**src/rtl/accumulator_seq_pkg.sv**
```systemverilog
// Shared constants for the accumulator stage: opcodes, FSM encoding and
// the default datapath width.
package accumulator_seq_pkg;

    localparam int ACC_WIDTH = 8;

    localparam logic [1:0] OP_CLEAR = 2'b00;
    localparam logic [1:0] OP_LOAD  = 2'b01;
    localparam logic [1:0] OP_ADD   = 2'b10;
    localparam logic [1:0] OP_SUB   = 2'b11;

    typedef enum logic [1:0] {
        ST_IDLE   = 2'd0,
        ST_EXEC   = 2'd1,
        ST_RESULT = 2'd2
    } state_t;

endpackage

```
**src/rtl/adder_basic.sv**
```systemverilog
// Combinational two's-complement adder/subtractor with signed overflow.
// Subtraction is a + ~b + 1. Overflow is flagged when both addends seen by
// the adder share a sign and the sum's sign differs from it.
module adder_basic #(
    parameter int WIDTH = 8
) (
    input  logic [WIDTH-1:0] a,
    input  logic [WIDTH-1:0] b,
    input  logic             subtract,
    output logic [WIDTH-1:0] sum,
    output logic             overflow
);

    logic [WIDTH-1:0] b_eff;

    assign b_eff    = subtract ? ~b : b;
    assign sum      = a + b_eff + {{(WIDTH-1){1'b0}}, subtract};
    assign overflow = (a[WIDTH-1] == b_eff[WIDTH-1]) && (sum[WIDTH-1] != a[WIDTH-1]);

endmodule

```
**src/rtl/accumulator_seq.sv**
```systemverilog
// Sequential accumulator wrapped around adder_basic.
//
// Handshakes: a transfer happens on a rising clk edge where valid and ready
// are both high. On the input side the block raises in_ready only in IDLE and
// the producer must hold op/operand stable while in_valid is high until that
// edge. On the output side out_valid stays high, with acc and the flags held
// stable, until the edge where out_ready is also high.
//
// One op is processed at a time: IDLE (accept) -> EXEC (adder + register
// update) -> RESULT (present until taken). The FSM state is exported on
// fsm_state for observability.
module accumulator_seq
    import accumulator_seq_pkg::*;
#(
    parameter int WIDTH    = ACC_WIDTH,
    parameter bit SATURATE = 1'b0
) (
    input  logic             clk,
    input  logic             rst,
    input  logic             in_valid,
    output logic             in_ready,
    input  logic [1:0]       op,
    input  logic [WIDTH-1:0] operand,
    output logic             out_valid,
    input  logic             out_ready,
    output logic [WIDTH-1:0] acc,
    output logic             op_overflow,
    output logic             sticky_overflow,
    output logic [7:0]       op_count,
    output state_t           fsm_state
);

    state_t           state_q, state_d;
    logic [1:0]       op_q, op_d;
    logic [WIDTH-1:0] operand_q, operand_d;
    logic [WIDTH-1:0] acc_q, acc_d;
    logic             ovf_q, ovf_d;
    logic             sticky_q, sticky_d;
    logic [7:0]       count_q, count_d;

    logic [WIDTH-1:0] add_sum;
    logic             add_ovf;
    logic [WIDTH-1:0] sat_value;

    adder_basic #(
        .WIDTH (WIDTH)
    ) u_adder (
        .a        (acc_q),
        .b        (operand_q),
        .subtract (op_q == OP_SUB),
        .sum      (add_sum),
        .overflow (add_ovf)
    );

    // Signed overflow always pushes the result past the limit on the side of
    // a's sign, so the clamp value follows the accumulator's sign bit.
    assign sat_value = acc_q[WIDTH-1] ? {1'b1, {(WIDTH-1){1'b0}}}
                                      : {1'b0, {(WIDTH-1){1'b1}}};

    // State and datapath registers; reset discards any op in flight.
    always_ff @(posedge clk or posedge rst) begin
        if (rst) begin
            state_q   <= ST_IDLE;
            op_q      <= OP_CLEAR;
            operand_q <= '0;
            acc_q     <= '0;
            ovf_q     <= 1'b0;
            sticky_q  <= 1'b0;
            count_q   <= 8'd0;
        end else begin
            state_q   <= state_d;
            op_q      <= op_d;
            operand_q <= operand_d;
            acc_q     <= acc_d;
            ovf_q     <= ovf_d;
            sticky_q  <= sticky_d;
            count_q   <= count_d;
        end
    end

    // Next-state and datapath update: capture in IDLE, compute in EXEC,
    // hold in RESULT until the downstream handshake.
    always_comb begin
        state_d   = state_q;
        op_d      = op_q;
        operand_d = operand_q;
        acc_d     = acc_q;
        ovf_d     = ovf_q;
        sticky_d  = sticky_q;
        count_d   = count_q;
        case (state_q)
            ST_IDLE: begin
                if (in_valid && in_ready) begin
                    op_d      = op;
                    operand_d = operand;
                    state_d   = ST_EXEC;
                end
            end
            ST_EXEC: begin
                case (op_q)
                    OP_CLEAR: begin
                        acc_d    = '0;
                        ovf_d    = 1'b0;
                        sticky_d = 1'b0;
                    end
                    OP_LOAD: begin
                        acc_d    = operand_q;
                        ovf_d    = 1'b0;
                        sticky_d = 1'b0;
                    end
                    default: begin
                        acc_d    = (SATURATE && add_ovf) ? sat_value : add_sum;
                        ovf_d    = add_ovf;
                        sticky_d = sticky_q | add_ovf;
                    end
                endcase
                state_d = ST_RESULT;
            end
            ST_RESULT: begin
                if (out_ready) begin
                    count_d = count_q + 8'd1;
                    state_d = ST_IDLE;
                end
            end
            default: state_d = ST_IDLE;
        endcase
    end

    // in_ready is gated by rst so nothing is accepted while reset is held.
    assign in_ready        = (state_q == ST_IDLE) && !rst;
    assign out_valid       = (state_q == ST_RESULT);
    assign acc             = acc_q;
    assign op_overflow     = ovf_q;
    assign sticky_overflow = sticky_q;
    assign op_count        = count_q;
    assign fsm_state       = state_q;

endmodule

```
**config.mk**
```make
export PLATFORM = asap7
export DESIGN_NAME = accumulator_seq
export DESIGN_NICKNAME = d
export VERILOG_FILES = /design/src/rtl/accumulator_seq_pkg.sv /design/src/rtl/adder_basic.sv /design/src/rtl/accumulator_seq.sv
export SDC_FILE = /design/constraint.sdc
export NUM_CORES = 1
export LEC_CHECK = 0
export BUFFER_PORTS_ARGS = -buffer_cell BUFx2_ASAP7_75t_R
export CORE_MARGIN = 1.5
export CORE_UTILIZATION = 45
export CORNER = TC
export CTS_CLUSTER_SIZE = 14
export DETAILED_ROUTE_END_ITERATION = 12
export PLACE_DENSITY = 0.67
export SETUP_SLACK_MARGIN = 30.0
export SYNTH_ARGS = -nofsm -noshare
export SYNTH_HDL_FRONTEND = slang
export SYNTH_SLANG_ARGS = --single-unit
export TNS_END_PERCENT = 20
```
**constraint.sdc**
```tcl
# times in ps, capacitances in fF
create_clock -name clk -period 415 [get_ports clk]
set_input_delay 62.25 -clock clk [delete_from_list [all_inputs] [get_ports clk]]
set_output_delay 62.25 -clock clk [all_outputs]
set_load 3 [all_outputs]
```
**asap7_excerpts/config.mk**
```make
# Excerpt of asap7/config.mk
# The design's config.mk overrides what is set with ?=.
export DONT_USE_CELLS          = *x1p*_ASAP7* *xp*_ASAP7*
export DONT_USE_CELLS          += SDF* ICG*
export IO_PLACER_H             ?= M4
export IO_PLACER_V             ?= M5
export MIN_ROUTING_LAYER       ?= M2
export MIN_CLK_ROUTING_LAYER   ?= M4
export MAX_ROUTING_LAYER       ?= M7
```
**asap7_excerpts/tech.lef**
```lef
# Excerpt of asap7/lef/asap7_tech_1x_201209.lef
LAYER M1
  TYPE ROUTING ;
  DIRECTION VERTICAL ;
  PITCH 0.036 ;
  WIDTH 0.018 ;
END M1
LAYER M2
  TYPE ROUTING ;
  DIRECTION HORIZONTAL ;
  WIDTH 0.018 ;
  PITCH 0.045 0.036 ;
END M2
LAYER M3
  TYPE ROUTING ;
  DIRECTION VERTICAL ;
  PITCH 0.036 ;
  WIDTH 0.018 ;
END M3
LAYER M4
  TYPE ROUTING ;
  DIRECTION HORIZONTAL ;
  PITCH 0.048 ;
  WIDTH 0.024 ;
END M4
LAYER M5
  TYPE ROUTING ;
  DIRECTION VERTICAL ;
  PITCH 0.048 ;
  WIDTH 0.024 ;
END M5
LAYER M6
  TYPE ROUTING ;
  DIRECTION HORIZONTAL ;
  PITCH 0.064 ;
  WIDTH 0.032 ;
END M6
LAYER M7
  TYPE ROUTING ;
  DIRECTION VERTICAL ;
  PITCH 0.064 ;
  WIDTH 0.032 ;
  TYPE ROUTING ;
  DIRECTION VERTICAL ;
END M7
# Excerpt of asap7/lef/asap7sc7p5t_28_R_1x_220121a.lef
SITE asap7sc7p5t
  CLASS CORE ;
  SIZE 0.054 BY 0.270 ;
END asap7sc7p5t
```
**asap7_excerpts/setRC.tcl**
```tcl
# Excerpt of asap7/setRC.tcl
# kohm/um and fF/um, for estimates until the routed wires are extracted.
set_layer_rc -layer M2 -resistance 4.62311E-02 -capacitance 1.84542E-01
set_layer_rc -layer M3 -resistance 3.63251E-02 -capacitance 1.53955E-01
set_layer_rc -layer M4 -resistance 2.03083E-02 -capacitance 1.89434E-01
set_layer_rc -layer M5 -resistance 1.93005E-02 -capacitance 1.71593E-01
set_layer_rc -layer M6 -resistance 1.18619E-02 -capacitance 1.76146E-01
set_layer_rc -layer M7 -resistance 1.25311E-02 -capacitance 1.47030E-01
set_wire_rc -signal -resistance 3.23151E-02 -capacitance 1.73323E-01
set_wire_rc -clock -resistance 5.13971E-02 -capacitance 1.44549E-01
```
**asap7_excerpts/cells.lib**
```liberty
/* Parts of the Liberty data used for synthesis and timing (excerpt, values as in the source). It
   holds, for a selection of cell families, the type with the most instances after synthesis of run
   1. It also covers part of the worst setup path after layout of run 1. Some of that path's arcs
   have their delay table, with only the index points near the path's slews and loads. Where several
   tables fit an arc's edges, the slowest sets its delay; tables that set no delay on this path are
   left out. Units and nominal conditions, the same in each file, are given once. Other cells,
   attributes and tables are omitted. */
/* asap7/lib/NLDM/asap7sc7p5t_AO_RVT_TT_nldm_211120.lib.gz */
library (asap7sc7p5t_AO_RVT_TT_nldm_211120) {
  delay_model : table_lookup;
  capacitive_load_unit (1,ff);
  leakage_power_unit : "1pW";
  time_unit : "1ps";
  voltage_unit : "1V";
  input_threshold_pct_fall : 50;
  input_threshold_pct_rise : 50;
  nom_temperature : 25;
  nom_voltage : 0.7;
  output_threshold_pct_fall : 50;
  output_threshold_pct_rise : 50;
  slew_lower_threshold_pct_fall : 10;
  slew_lower_threshold_pct_rise : 10;
  slew_upper_threshold_pct_fall : 90;
  slew_upper_threshold_pct_rise : 90;
  operating_conditions (PVT_0P7V_25C) {
    process : 1;
    temperature : 25;
    voltage : 0.7;
  }
  cell (AO21x1_ASAP7_75t_R) {
    area : 0.08748;
    leakage_power () {
      value : 121.333;
    }
    pin (Y) {
      direction : output;
      function : "(A1 * A2) + (B)";
      max_capacitance : 46.08;
    }
    pin (A1) {
      direction : input;
      capacitance : 0.556025;
    }
    pin (A2) {
      direction : input;
      capacitance : 0.57002;
    }
    pin (B) {
      direction : input;
      capacitance : 0.570737;
    }
  }
}
/* asap7/lib/NLDM/asap7sc7p5t_INVBUF_RVT_TT_nldm_220122.lib.gz */
library (asap7sc7p5t_INVBUF_RVT_TT_nldm_211120) {
  cell (INVx1_ASAP7_75t_R) {
    area : 0.04374;
    leakage_power () {
      value : 51.1588;
    }
    pin (Y) {
      direction : output;
      function : "!A";
      max_capacitance : 46.08;
    }
    pin (A) {
      direction : input;
      capacitance : 0.619928;
    }
  }
}
/* asap7/lib/NLDM/asap7sc7p5t_SEQ_RVT_TT_nldm_220123.lib */
library (asap7sc7p5t_SEQ_RVT_TT_nldm_220123) {
  lu_table_template (delay_template_7x7) {
    variable_1 : input_net_transition;
    variable_2 : total_output_net_capacitance;
  }
  cell (DFFASRHQNx1_ASAP7_75t_R) {
    area : 0.37908;
    leakage_power () {
      value : 288.555;
    }
    pin (QN) {
      direction : output;
      function : "IQN";
      max_capacitance : 46.08;
      timing () {
        related_pin : "CLK";
        timing_sense : non_unate;
        timing_type : rising_edge;
        cell_fall (delay_template_7x7) {
          index_1 ("10, 20, 40");
          index_2 ("2.88, 5.76, 11.52");
          values ( \
            "68.9454, 82.3745, 103.994", \
            "72.3062, 85.7377, 107.359", \
            "77.9739, 91.4094, 113.046" \
          );
        }
      }
    }
    pin (CLK) {
      direction : input;
      capacitance : 0.462899;
    }
    pin (D) {
      direction : input;
      capacitance : 0.561679;
    }
    pin (RESETN) {
      direction : input;
      capacitance : 0.73979;
    }
    pin (SETN) {
      direction : input;
      capacitance : 1.07945;
    }
    ff (IQN,IQNN) {
      clear : "!SETN";
      clocked_on : "CLK";
      next_state : "!D";
      preset : "!RESETN";
    }
  }
}
/* asap7/lib/NLDM/asap7sc7p5t_SIMPLE_RVT_TT_nldm_211120.lib.gz */
library (asap7sc7p5t_SIMPLE_RVT_TT_nldm_211120) {
  lu_table_template (delay_template_7x7_x1) {
    variable_1 : input_net_transition;
    variable_2 : total_output_net_capacitance;
  }
  cell (AND2x2_ASAP7_75t_R) {
    area : 0.08748;
    pin (Y) {
      direction : output;
      function : "(A * B)";
      max_capacitance : 92.16;
      timing () {
        related_pin : "B";
        timing_sense : positive_unate;
        timing_type : combinational;
        cell_fall (delay_template_7x7_x1) {
          index_1 ("5, 10, 20, 40");
          index_2 ("1.44, 2.88");
          values ( \
            "19.0076, 22.1021", \
            "20.6979, 23.8095", \
            "24.3725, 27.4639", \
            "30.8326, 34.0313" \
          );
        }
      }
    }
    pin (A) {
      direction : input;
      capacitance : 0.483326;
    }
    pin (B) {
      direction : input;
      capacitance : 0.526322;
    }
  }
  cell (MAJx2_ASAP7_75t_R) {
    area : 0.13122;
    pin (Y) {
      direction : output;
      function : "(A * B) + (A * C) + (B * C)";
      max_capacitance : 92.16;
      timing () {
        related_pin : "C";
        timing_sense : positive_unate;
        timing_type : combinational;
        when : "(!A * B)";
        cell_fall (delay_template_7x7_x1) {
          index_1 ("20, 40");
          index_2 ("1.44, 2.88");
          values ( \
            "31.6061, 35.1627", \
            "36.8218, 40.3671" \
          );
        }
      }
    }
    pin (A) {
      direction : input;
      capacitance : 0.597618;
    }
    pin (B) {
      direction : input;
      capacitance : 1.12771;
    }
    pin (C) {
      direction : input;
      capacitance : 0.95901;
    }
  }
  cell (OR3x1_ASAP7_75t_R) {
    area : 0.08748;
    leakage_power () {
      value : 98.7865;
    }
    pin (Y) {
      direction : output;
      function : "(A) + (B) + (C)";
      max_capacitance : 46.08;
      timing () {
        related_pin : "B";
        timing_sense : positive_unate;
        timing_type : combinational;
        cell_fall (delay_template_7x7_x1) {
          index_1 ("40, 80");
          index_2 ("0.72, 1.44, 2.88");
          values ( \
            "35.4464, 39.0772, 45.0603", \
            "42.1911, 46.0072, 52.2006" \
          );
        }
      }
    }
    pin (A) {
      direction : input;
      capacitance : 0.591509;
    }
    pin (B) {
      direction : input;
      capacitance : 0.553062;
    }
    pin (C) {
      direction : input;
      capacitance : 0.553348;
    }
  }
  cell (XNOR2x2_ASAP7_75t_R) {
    area : 0.16038;
    leakage_power () {
      value : 236.537;
    }
    pin (Y) {
      direction : output;
      function : "(A * B) + (!A * !B)";
      max_capacitance : 92.16;
    }
    pin (A) {
      direction : input;
      capacitance : 0.972655;
    }
    pin (B) {
      direction : input;
      capacitance : 0.940348;
    }
  }
}
```
# == The excerpt's cells in the synthesized netlist of run 1 ==
# synth_cells_by_type
lib_cell,count,area_um2
DFFASRHQNx1,30,11.372
INVx1,28,1.225
OR3x1,21,1.837
XNOR2x2,20,3.208
AO21x1,20,1.750
AND2x2,9,0.787
MAJx2,1,0.131
types not in the excerpt (32),140,15.076
total,269,35.386

# == Cell delays on the worst setup path of the routed design of run 1 ==
# With extracted wires. A load is pins plus wire; the timer also models wire resistance, so a delay can differ from the table's value at that load.
# layout_path_start
kind,register -> register
launch_clk_at_ps,51.2
# layout_path_arcs
lib_cell,arc,edge_in_out,wire_delay_in_ps,input_slew_ps,output_load_fF,arc_delay_ps,t_out_ps
DFFASRHQNx1,CLK -> QN,rise -> fall,0.0,31.4,4.29,81.9,133.1
OR3x1,B -> Y,fall -> fall,0.2,49.3,1.41,40.5,173.9
AND2x2,B -> Y,fall -> fall,0.0,17.4,2.05,24.7,198.6
FAx1,B -> CON,fall -> rise,0.1,12.4,2.29,35.3,234.1
INVx1,A -> Y,rise -> fall,0.2,60.1,2.30,25.6,259.8
MAJx2,C -> Y,fall -> fall,0.1,29.7,1.47,34.2,294.1
AO221x1,A1 -> Y,fall -> fall,0.1,13.1,0.94,31.7,325.9
AND4x2,A -> Y,fall -> fall,0.1,13.6,4.66,25.4,351.5
AND3x1,A -> Y,fall -> fall,0.3,20.9,0.76,19.3,371.0
OR4x1,C -> Y,fall -> fall,0.1,8.8,0.64,36.3,407.4
AO221x1,C -> Y,fall -> fall,0.1,13.2,0.60,30.8,438.3
# layout_path_end
arrival_ps,438.3
required_ps,462.8
path_slack_ps,24.5

==> flow_summary.toml, run 1 <==
[global_routing]
grt_use_total = 0.0610
grt_pass1_wl_um = 1120
grt_pass1_vias = 2400
gr-total-overflow = 0
grt_max_degree = 31

[sta]
setup_violations = 0
report.final.hold_viol_count = 0
max_freq_mhz = 2560
tns_ps = 0
slew_headroom = 0.510
fin_hold_ws_ps = 27.8
slew_viol_final = 0
fin_crit_sh = 0.941
fin_crit_ps = 390
worst_pin_slew_ps = 157
skew_ps = 4.29
rsz0062_at_grt = "yes"

[detailed_routing]
firstDrtPassIters = 2
avgViaCountPerCell = 6.64
drt_iter0_drc = 90
num_vias = 2657
antenna_left = 0
routed_wl_um = 681
wl_per_cell_um = 1.70
drc = 0

[critical_path]
crit_fanout = 6
critical_path_class = "flip-flop to flip-flop"
start_kind = "flip-flop"
required_ps = 463
crit_arrival_ps = 438
worstSetupEndpointType = "flip-flop"

[synthesis]
synth.avg_cell_area_um2 = 0.132
synth-seq-cells = 30
synth_cell_type_count = 39
yosysWarnings = 1
ys_seq_area_frac = 0.321
syn_inst = 269
synth_area_um2 = 35.4
synthFlopType = "DFFASRHQNx1"
async_flop_share = 1.00

[floorplan]
die_w_um = 11.9
die_area_um2 = 141
core_region_area_um2 = 76.0
rows = 32
die_h_um = 11.9
start_util = 0.465
ios = 36

[run]
drv_cap = 0

[power_and_ir_drop]
p_leak_nw = 28.9
vdd_drop_max_uv = 3300
power.density_nw_per_um2 = 15900

[clock_tree]
clk_latency_ps = 51
holdBufCountCts = 0
ctsRootBufferMaster = "BUFx2"
clock_sinks = 30
cts_tree = "built"
htreeDepth = 2
path_clk_slew_ps = 31
cts_max_path_buffers = 2
cts_buffers = 5

[placement]
portBuffers = 35
gp_congestion = 0.552
dp_hpwl_um = 513

[layout]
antenna_cells = 0
drive_gt1_frac = 0.381
area_delta_synth_final_pct = 17.6
final_nets = 350

[min_path]
hold_path.class = "input port to flip-flop"

[status]
status = "completed"
cells in the final DEF (no fill, tap or decap), types with 4 or more instances in the layout:
| cell type | count |
|---|---|
| INVx1 | 28 |
| XNOR2x2 | 20 |
| DFFASRHQNx1 | 30 |
| BUFx2 | 40 |
| NAND2x1 | 19 |
| OR2x2 | 5 |
| NOR3x1 | 4 |
| AO221x1 | 4 |
| BUFx3 | 12 |
| TIEHIx1 | 30 |
| OR3x1 | 21 |
| OR4x1 | 6 |
| NOR2x1 | 7 |
| AND3x1 | 17 |
| OAI21x1 | 7 |
| OA21x2 | 18 |
| AO21x1 | 20 |
| XOR2x2 | 5 |
| OA211x2 | 5 |
| AND2x2 | 9 |
report_power, final:
| part | leakage, nW | internal, mW | switching [mW] |
|---|---|---|---|
| Sequential | 5.44 | 0.123 | 0.0440 |
| Combinational | 22.5 | 0.222 | 0.209 |
| Clock | 0.989 | 0.0315 | 0.0315 |
| Total | 28.9 | 0.377 | 0.285 |
registers in the layout (all words and copies together), names as in the netlist:
signal	cells
op_count	8
sticky_overflow	1
acc	8
operand_q	8
op_overflow	1
fsm_state	2
op_q	2
path summary, 6_finish.rpt:
kind / start / endpoint / slack (ps) / depth (start not counted)
hold reg to reg: op_overflow$_DFFE_PP0P_ / op_overflow$_DFFE_PP0P_ / 56 / 1
max in group asynchronous: rst / fsm_state[0]$_DFFE_PP0P_ / 338 / 3
setup reg to reg: op_q[0]$_DFFE_PP0P_ / acc[6]$_DFFE_PP0P_ / 25 / 10
min in group asynchronous: rst / op_count[6]$_DFFE_PP0P_ / 48 / 3
hold / removal: op[1] / op_q[1]$_DFFE_PP0P_ / 28 / 2
setup / recovery: op_q[0]$_DFFE_PP0P_ / acc[6]$_DFFE_PP0P_ / 25 / 10
cell families after synthesis:
kind of cell | share of synthesized area
other cells | 0.00124
compound gates | 0.217
simple gates | 0.256
fa+ha+maj | 0.00948
buf+inv | 0.0816
flops | 0.321
xor+xnor | 0.113
metal layers:
| metal | share of wire | vias to the layer above | GRT usage | routed length, um |
|---|---|---|---|---|
| M1 | - | 1017 | - | - |
| M2 | 0.38 | 1464 | 0.136 | 259 |
| M3 | 0.48 | 154 | 0.118 | 327 |
| M4 | 0.10 | 22 | 0.0263 | 69 |
| M5 | 0.037 | 0 | 0.0188 | 25 |
| M6 | 0 | 0 | 0 | 0 |
| M7 | 0 | - | 0 | 0 |
metrics by stage:
step           setup slack [ps]  instance area, um2  utilization  power (mW)  std cells
2_1_floorplan              17.5                36.7            -       0.537        298
3_3_place_gp               17.0                40.4        0.531       0.590        388
3_5_place_dp               12.8                40.4        0.531       0.592        388
4_1_cts                    15.0                41.4        0.544       0.658        398
5_1_grt                    18.4                41.6        0.547       0.690        400
6_report                   24.5                41.6        0.547       0.661        400
cells in the mapped netlist (2+ instances only):
library cell / number / area (um2)
DFFASRHQNx1: 30 / 11.4
INVx1: 28 / 1.22
OR3x1: 21 / 1.84
AO21x1: 20 / 1.75
XNOR2x2: 20 / 3.21
NAND2x1: 19 / 1.66
OA21x2: 18 / 1.84
AND3x1: 17 / 1.49
BUFx2: 14 / 1.02
AND2x2: 9 / 0.787
NOR2x1: 7 / 0.612
OAI21x1: 7 / 0.816
OR4x1: 6 / 0.612
OA211x2: 5 / 0.583
OR2x2: 5 / 0.437
XOR2x2: 5 / 0.802
AO221x1: 4 / 0.583
NOR3x1: 4 / 0.642
AOI21x1: 3 / 0.350
NAND3x1: 3 / 0.481
AND4x1: 2 / 0.204
AO22x1: 2 / 0.262
AOI22x1: 2 / 0.292
BUFx3: 2 / 0.175
BUFx6f: 2 / 0.292
what timing repair did:
action | CTS | global route
endpoints found under the setup margin | 4 | 4
gates cloned | 0 | 0
resized for setup | 0 | 2
pin swaps | 2 | 2
setup buffers | 2 | 2
critical path, stage by stage, from the launching register on:
cell	delay [ps]
DFFASRHQNx1	82
OR3x1	41
AND2x2	25
FAx1	35
INVx1	26
MAJx2	34
AO221x1	32
AND4x2	25
AND3x1	19
OR4x1	36
AO221x1	31
area by class of cell:
type | instances | area (um2)
repair buffers | 49 | 3.86
clock buffers | 7 | 0.744
fillers | 442 | 34.4
tie cells | 30 | 1.31
multi-input cells | 190 | 21.1
clock inverters | 1 | 0.0875
well taps | 64 | 1.87
flip-flops and latches | 30 | 11.4
inverters | 29 | 1.28
No activity file was read; power rests on OpenSTA's default activity.
==> inputs of run 2 (changes only) <==
--- a/config.mk
+++ b/config.mk
@@ -6,12 +6,14 @@
 export NUM_CORES = 1
 export LEC_CHECK = 0
 export BUFFER_PORTS_ARGS = -buffer_cell BUFx2_ASAP7_75t_R
+export CELL_PAD_IN_SITES_DETAIL_PLACEMENT = 0
+export CELL_PAD_IN_SITES_GLOBAL_PLACEMENT = 1
 export CORE_MARGIN = 1.5
-export CORE_UTILIZATION = 45
+export CORE_UTILIZATION = 42
 export CORNER = TC
 export CTS_CLUSTER_SIZE = 14
 export DETAILED_ROUTE_END_ITERATION = 12
-export PLACE_DENSITY = 0.67
+export PLACE_DENSITY = 0.76
 export SETUP_SLACK_MARGIN = 30.0
 export SYNTH_ARGS = -nofsm -noshare
 export SYNTH_HDL_FRONTEND = slang
==> run 2 against run 1 <==
  * Worst setup slack gained 6.5 ps
  * Clock-buffer cell count stayed put
  * Sequential share of layout area shrank 0.64 points
  * Routed wire length rose by 8.8%
  * Via count decreased by 0.26%
  * Utilization down 2.3 points
  * First-iteration DRC count down 23%
  * Critical path type unchanged
==> flow_summary.toml, run 2 (synthesis gave the netlist of run 1 again) <==
[floorplan]
core_region_area_um2 = 81.3
rows = 33
die_h_um = 12.2
start_util = 0.435
die_area_um2 = 148
ios = 36
die_w_um = 12.2

[sta]
max_freq_mhz = 2600
slew_headroom = 0.523
rsz0062_at_grt = "yes"
fin_crit_sh = 0.925
fin_crit_ps = 384
fin_hold_ws_ps = 26.7
fin_ws_ps = 31.0
tns_ps = 0
skew_ps = 4.02
report.final.hold_viol_count = 0
worst_pin_slew_ps = 153
setup_violations = 0
slew_viol_final = 0

[power_and_ir_drop]
power.density_nw_per_um2 = 16100
finalPower_mw = 0.685
p_leak_nw = 30.1
vdd_drop_max_uv = 3840

[critical_path]
reg2reg_depth = 10
crit_fanout = 6
required_ps = 467
worstSetupEndpointType = "flip-flop"
critical_path_class = "flip-flop to flip-flop"
crit_arrival_ps = 436
start_kind = "flip-flop"

[clock_tree]
clk_latency_ps = 52
path_clk_slew_ps = 33
holdBufCountCts = 0
ctsRootBufferMaster = "BUFx2"
cts_max_path_buffers = 2
htreeDepth = 2
clock_sinks = 30
cts_tree = "built"
cts_buffers = 5

[detailed_routing]
drc = 0
wl_per_cell_um = 1.80
firstDrtPassIters = 4
num_vias = 2650
routed_wl_um = 741
avgViaCountPerCell = 6.43
antenna_left = 0
drt_iter0_drc = 69

[placement]
pre_cts_slack_ps = 12.3
dp_hpwl_um = 557
portBuffers = 35
gp_congestion = 0.531

[layout]
antenna_cells = 0
mostFrequentLayoutCells = "BUFx2 (40), DFFASRHQNx1 (30), TIEHIx1 (30)"
area_delta_synth_final_pct = 20.4
final_nets = 360
seqCellArea_um2 = 11.4
drive_gt1_frac = 0.399
fillers = 437
multi_input_area_um2 = 21.1
final_common_cell = "BUFx2"

[global_routing]
grt_pass1_vias = 2450
grt_pass1_wl_um = 1200
grt_use_total = 0.0611
grt_max_degree = 31
gr-total-overflow = 0

[min_path]
hold_depth = 2
hold_path.class = "input port to flip-flop"

[status]
status = "completed"

[run]
drv_cap = 0
run 2: cell types whose count changed in the layout (fill, tap and decap cells not counted), sizes merged:
cell / change
BUF: +10
run 2: power by group:
part / internal, mW / leakage, nW / switching [mW] / total, mW
clock: 0.0315 / 0.989 / 0.0327 / 0.0642
sequential: 0.123 / 5.44 / 0.0406 / 0.164
combinational: 0.237 / 23.7 / 0.220 / 0.457
run 2: critical path, cell delays in order (launching register included):
cell,delay [ps]
DFFASRHQNx1,81
NOR2x1,30
AO21x2,34
FAx1,24
INVx1,22
MAJx2,31
AO221x1,30
AND4x2,48
NOR2x1,14
OR4x1,38
AO221x1,31
run 2: repair_timing:
action / 4_1_cts / 5_1_grt
pin swaps: 0 / 7
setup buffers: 4 / 6
gates resized for setup: 1 / 2
setup endpoints to repair: 1 / 3
run 2: final timing paths:
kind	start	endpoint	slack [ps]
setup / recovery	op_q[0]$_DFFE_PP0P_	acc[6]$_DFFE_PP0P_	31
hold / removal	op[0]	op_q[0]$_DFFE_PP0P_	27
setup reg to reg	op_q[0]$_DFFE_PP0P_	acc[6]$_DFFE_PP0P_	31
hold reg to reg	acc[1]$_DFFE_PP0P_	acc[1]$_DFFE_PP0P_	57
max in group asynchronous	rst	fsm_state[0]$_DFFE_PP0P_	338
min in group asynchronous	rst	op_q[0]$_DFFE_PP0P_	47
run 2: metal layers:
metal  global-route usage  vias up  wire length, um
M1                      -     1037                -
M2                  0.138     1456              297
M3                  0.122      132              360
M4                 0.0223       25               64
M5                 0.0151        0               19
M6                      0        0                0
M7                      0        -                0
run 2: through the flow:
stage | util | cell area, um2 | cells
2_1_floorplan | - | 36.7 | 298
3_3_place_gp | 0.502 | 40.8 | 394
3_5_place_dp | 0.502 | 40.8 | 394
4_1_cts | 0.517 | 42.0 | 406
5_1_grt | 0.524 | 42.6 | 412
6_report | 0.524 | 42.6 | 412
run 2: area by class of cell:
class / instances / share of cell area
clock buffers: 7 / 0.0174
multi-input cells: 190 / 0.495
tie cells: 30 / 0.0308
well taps: 66 / 0.0452
flip-flops and latches: 30 / 0.267
repair buffers: 59 / 0.113
inverters: 29 / 0.0301
clock inverters: 1 / 0.00205
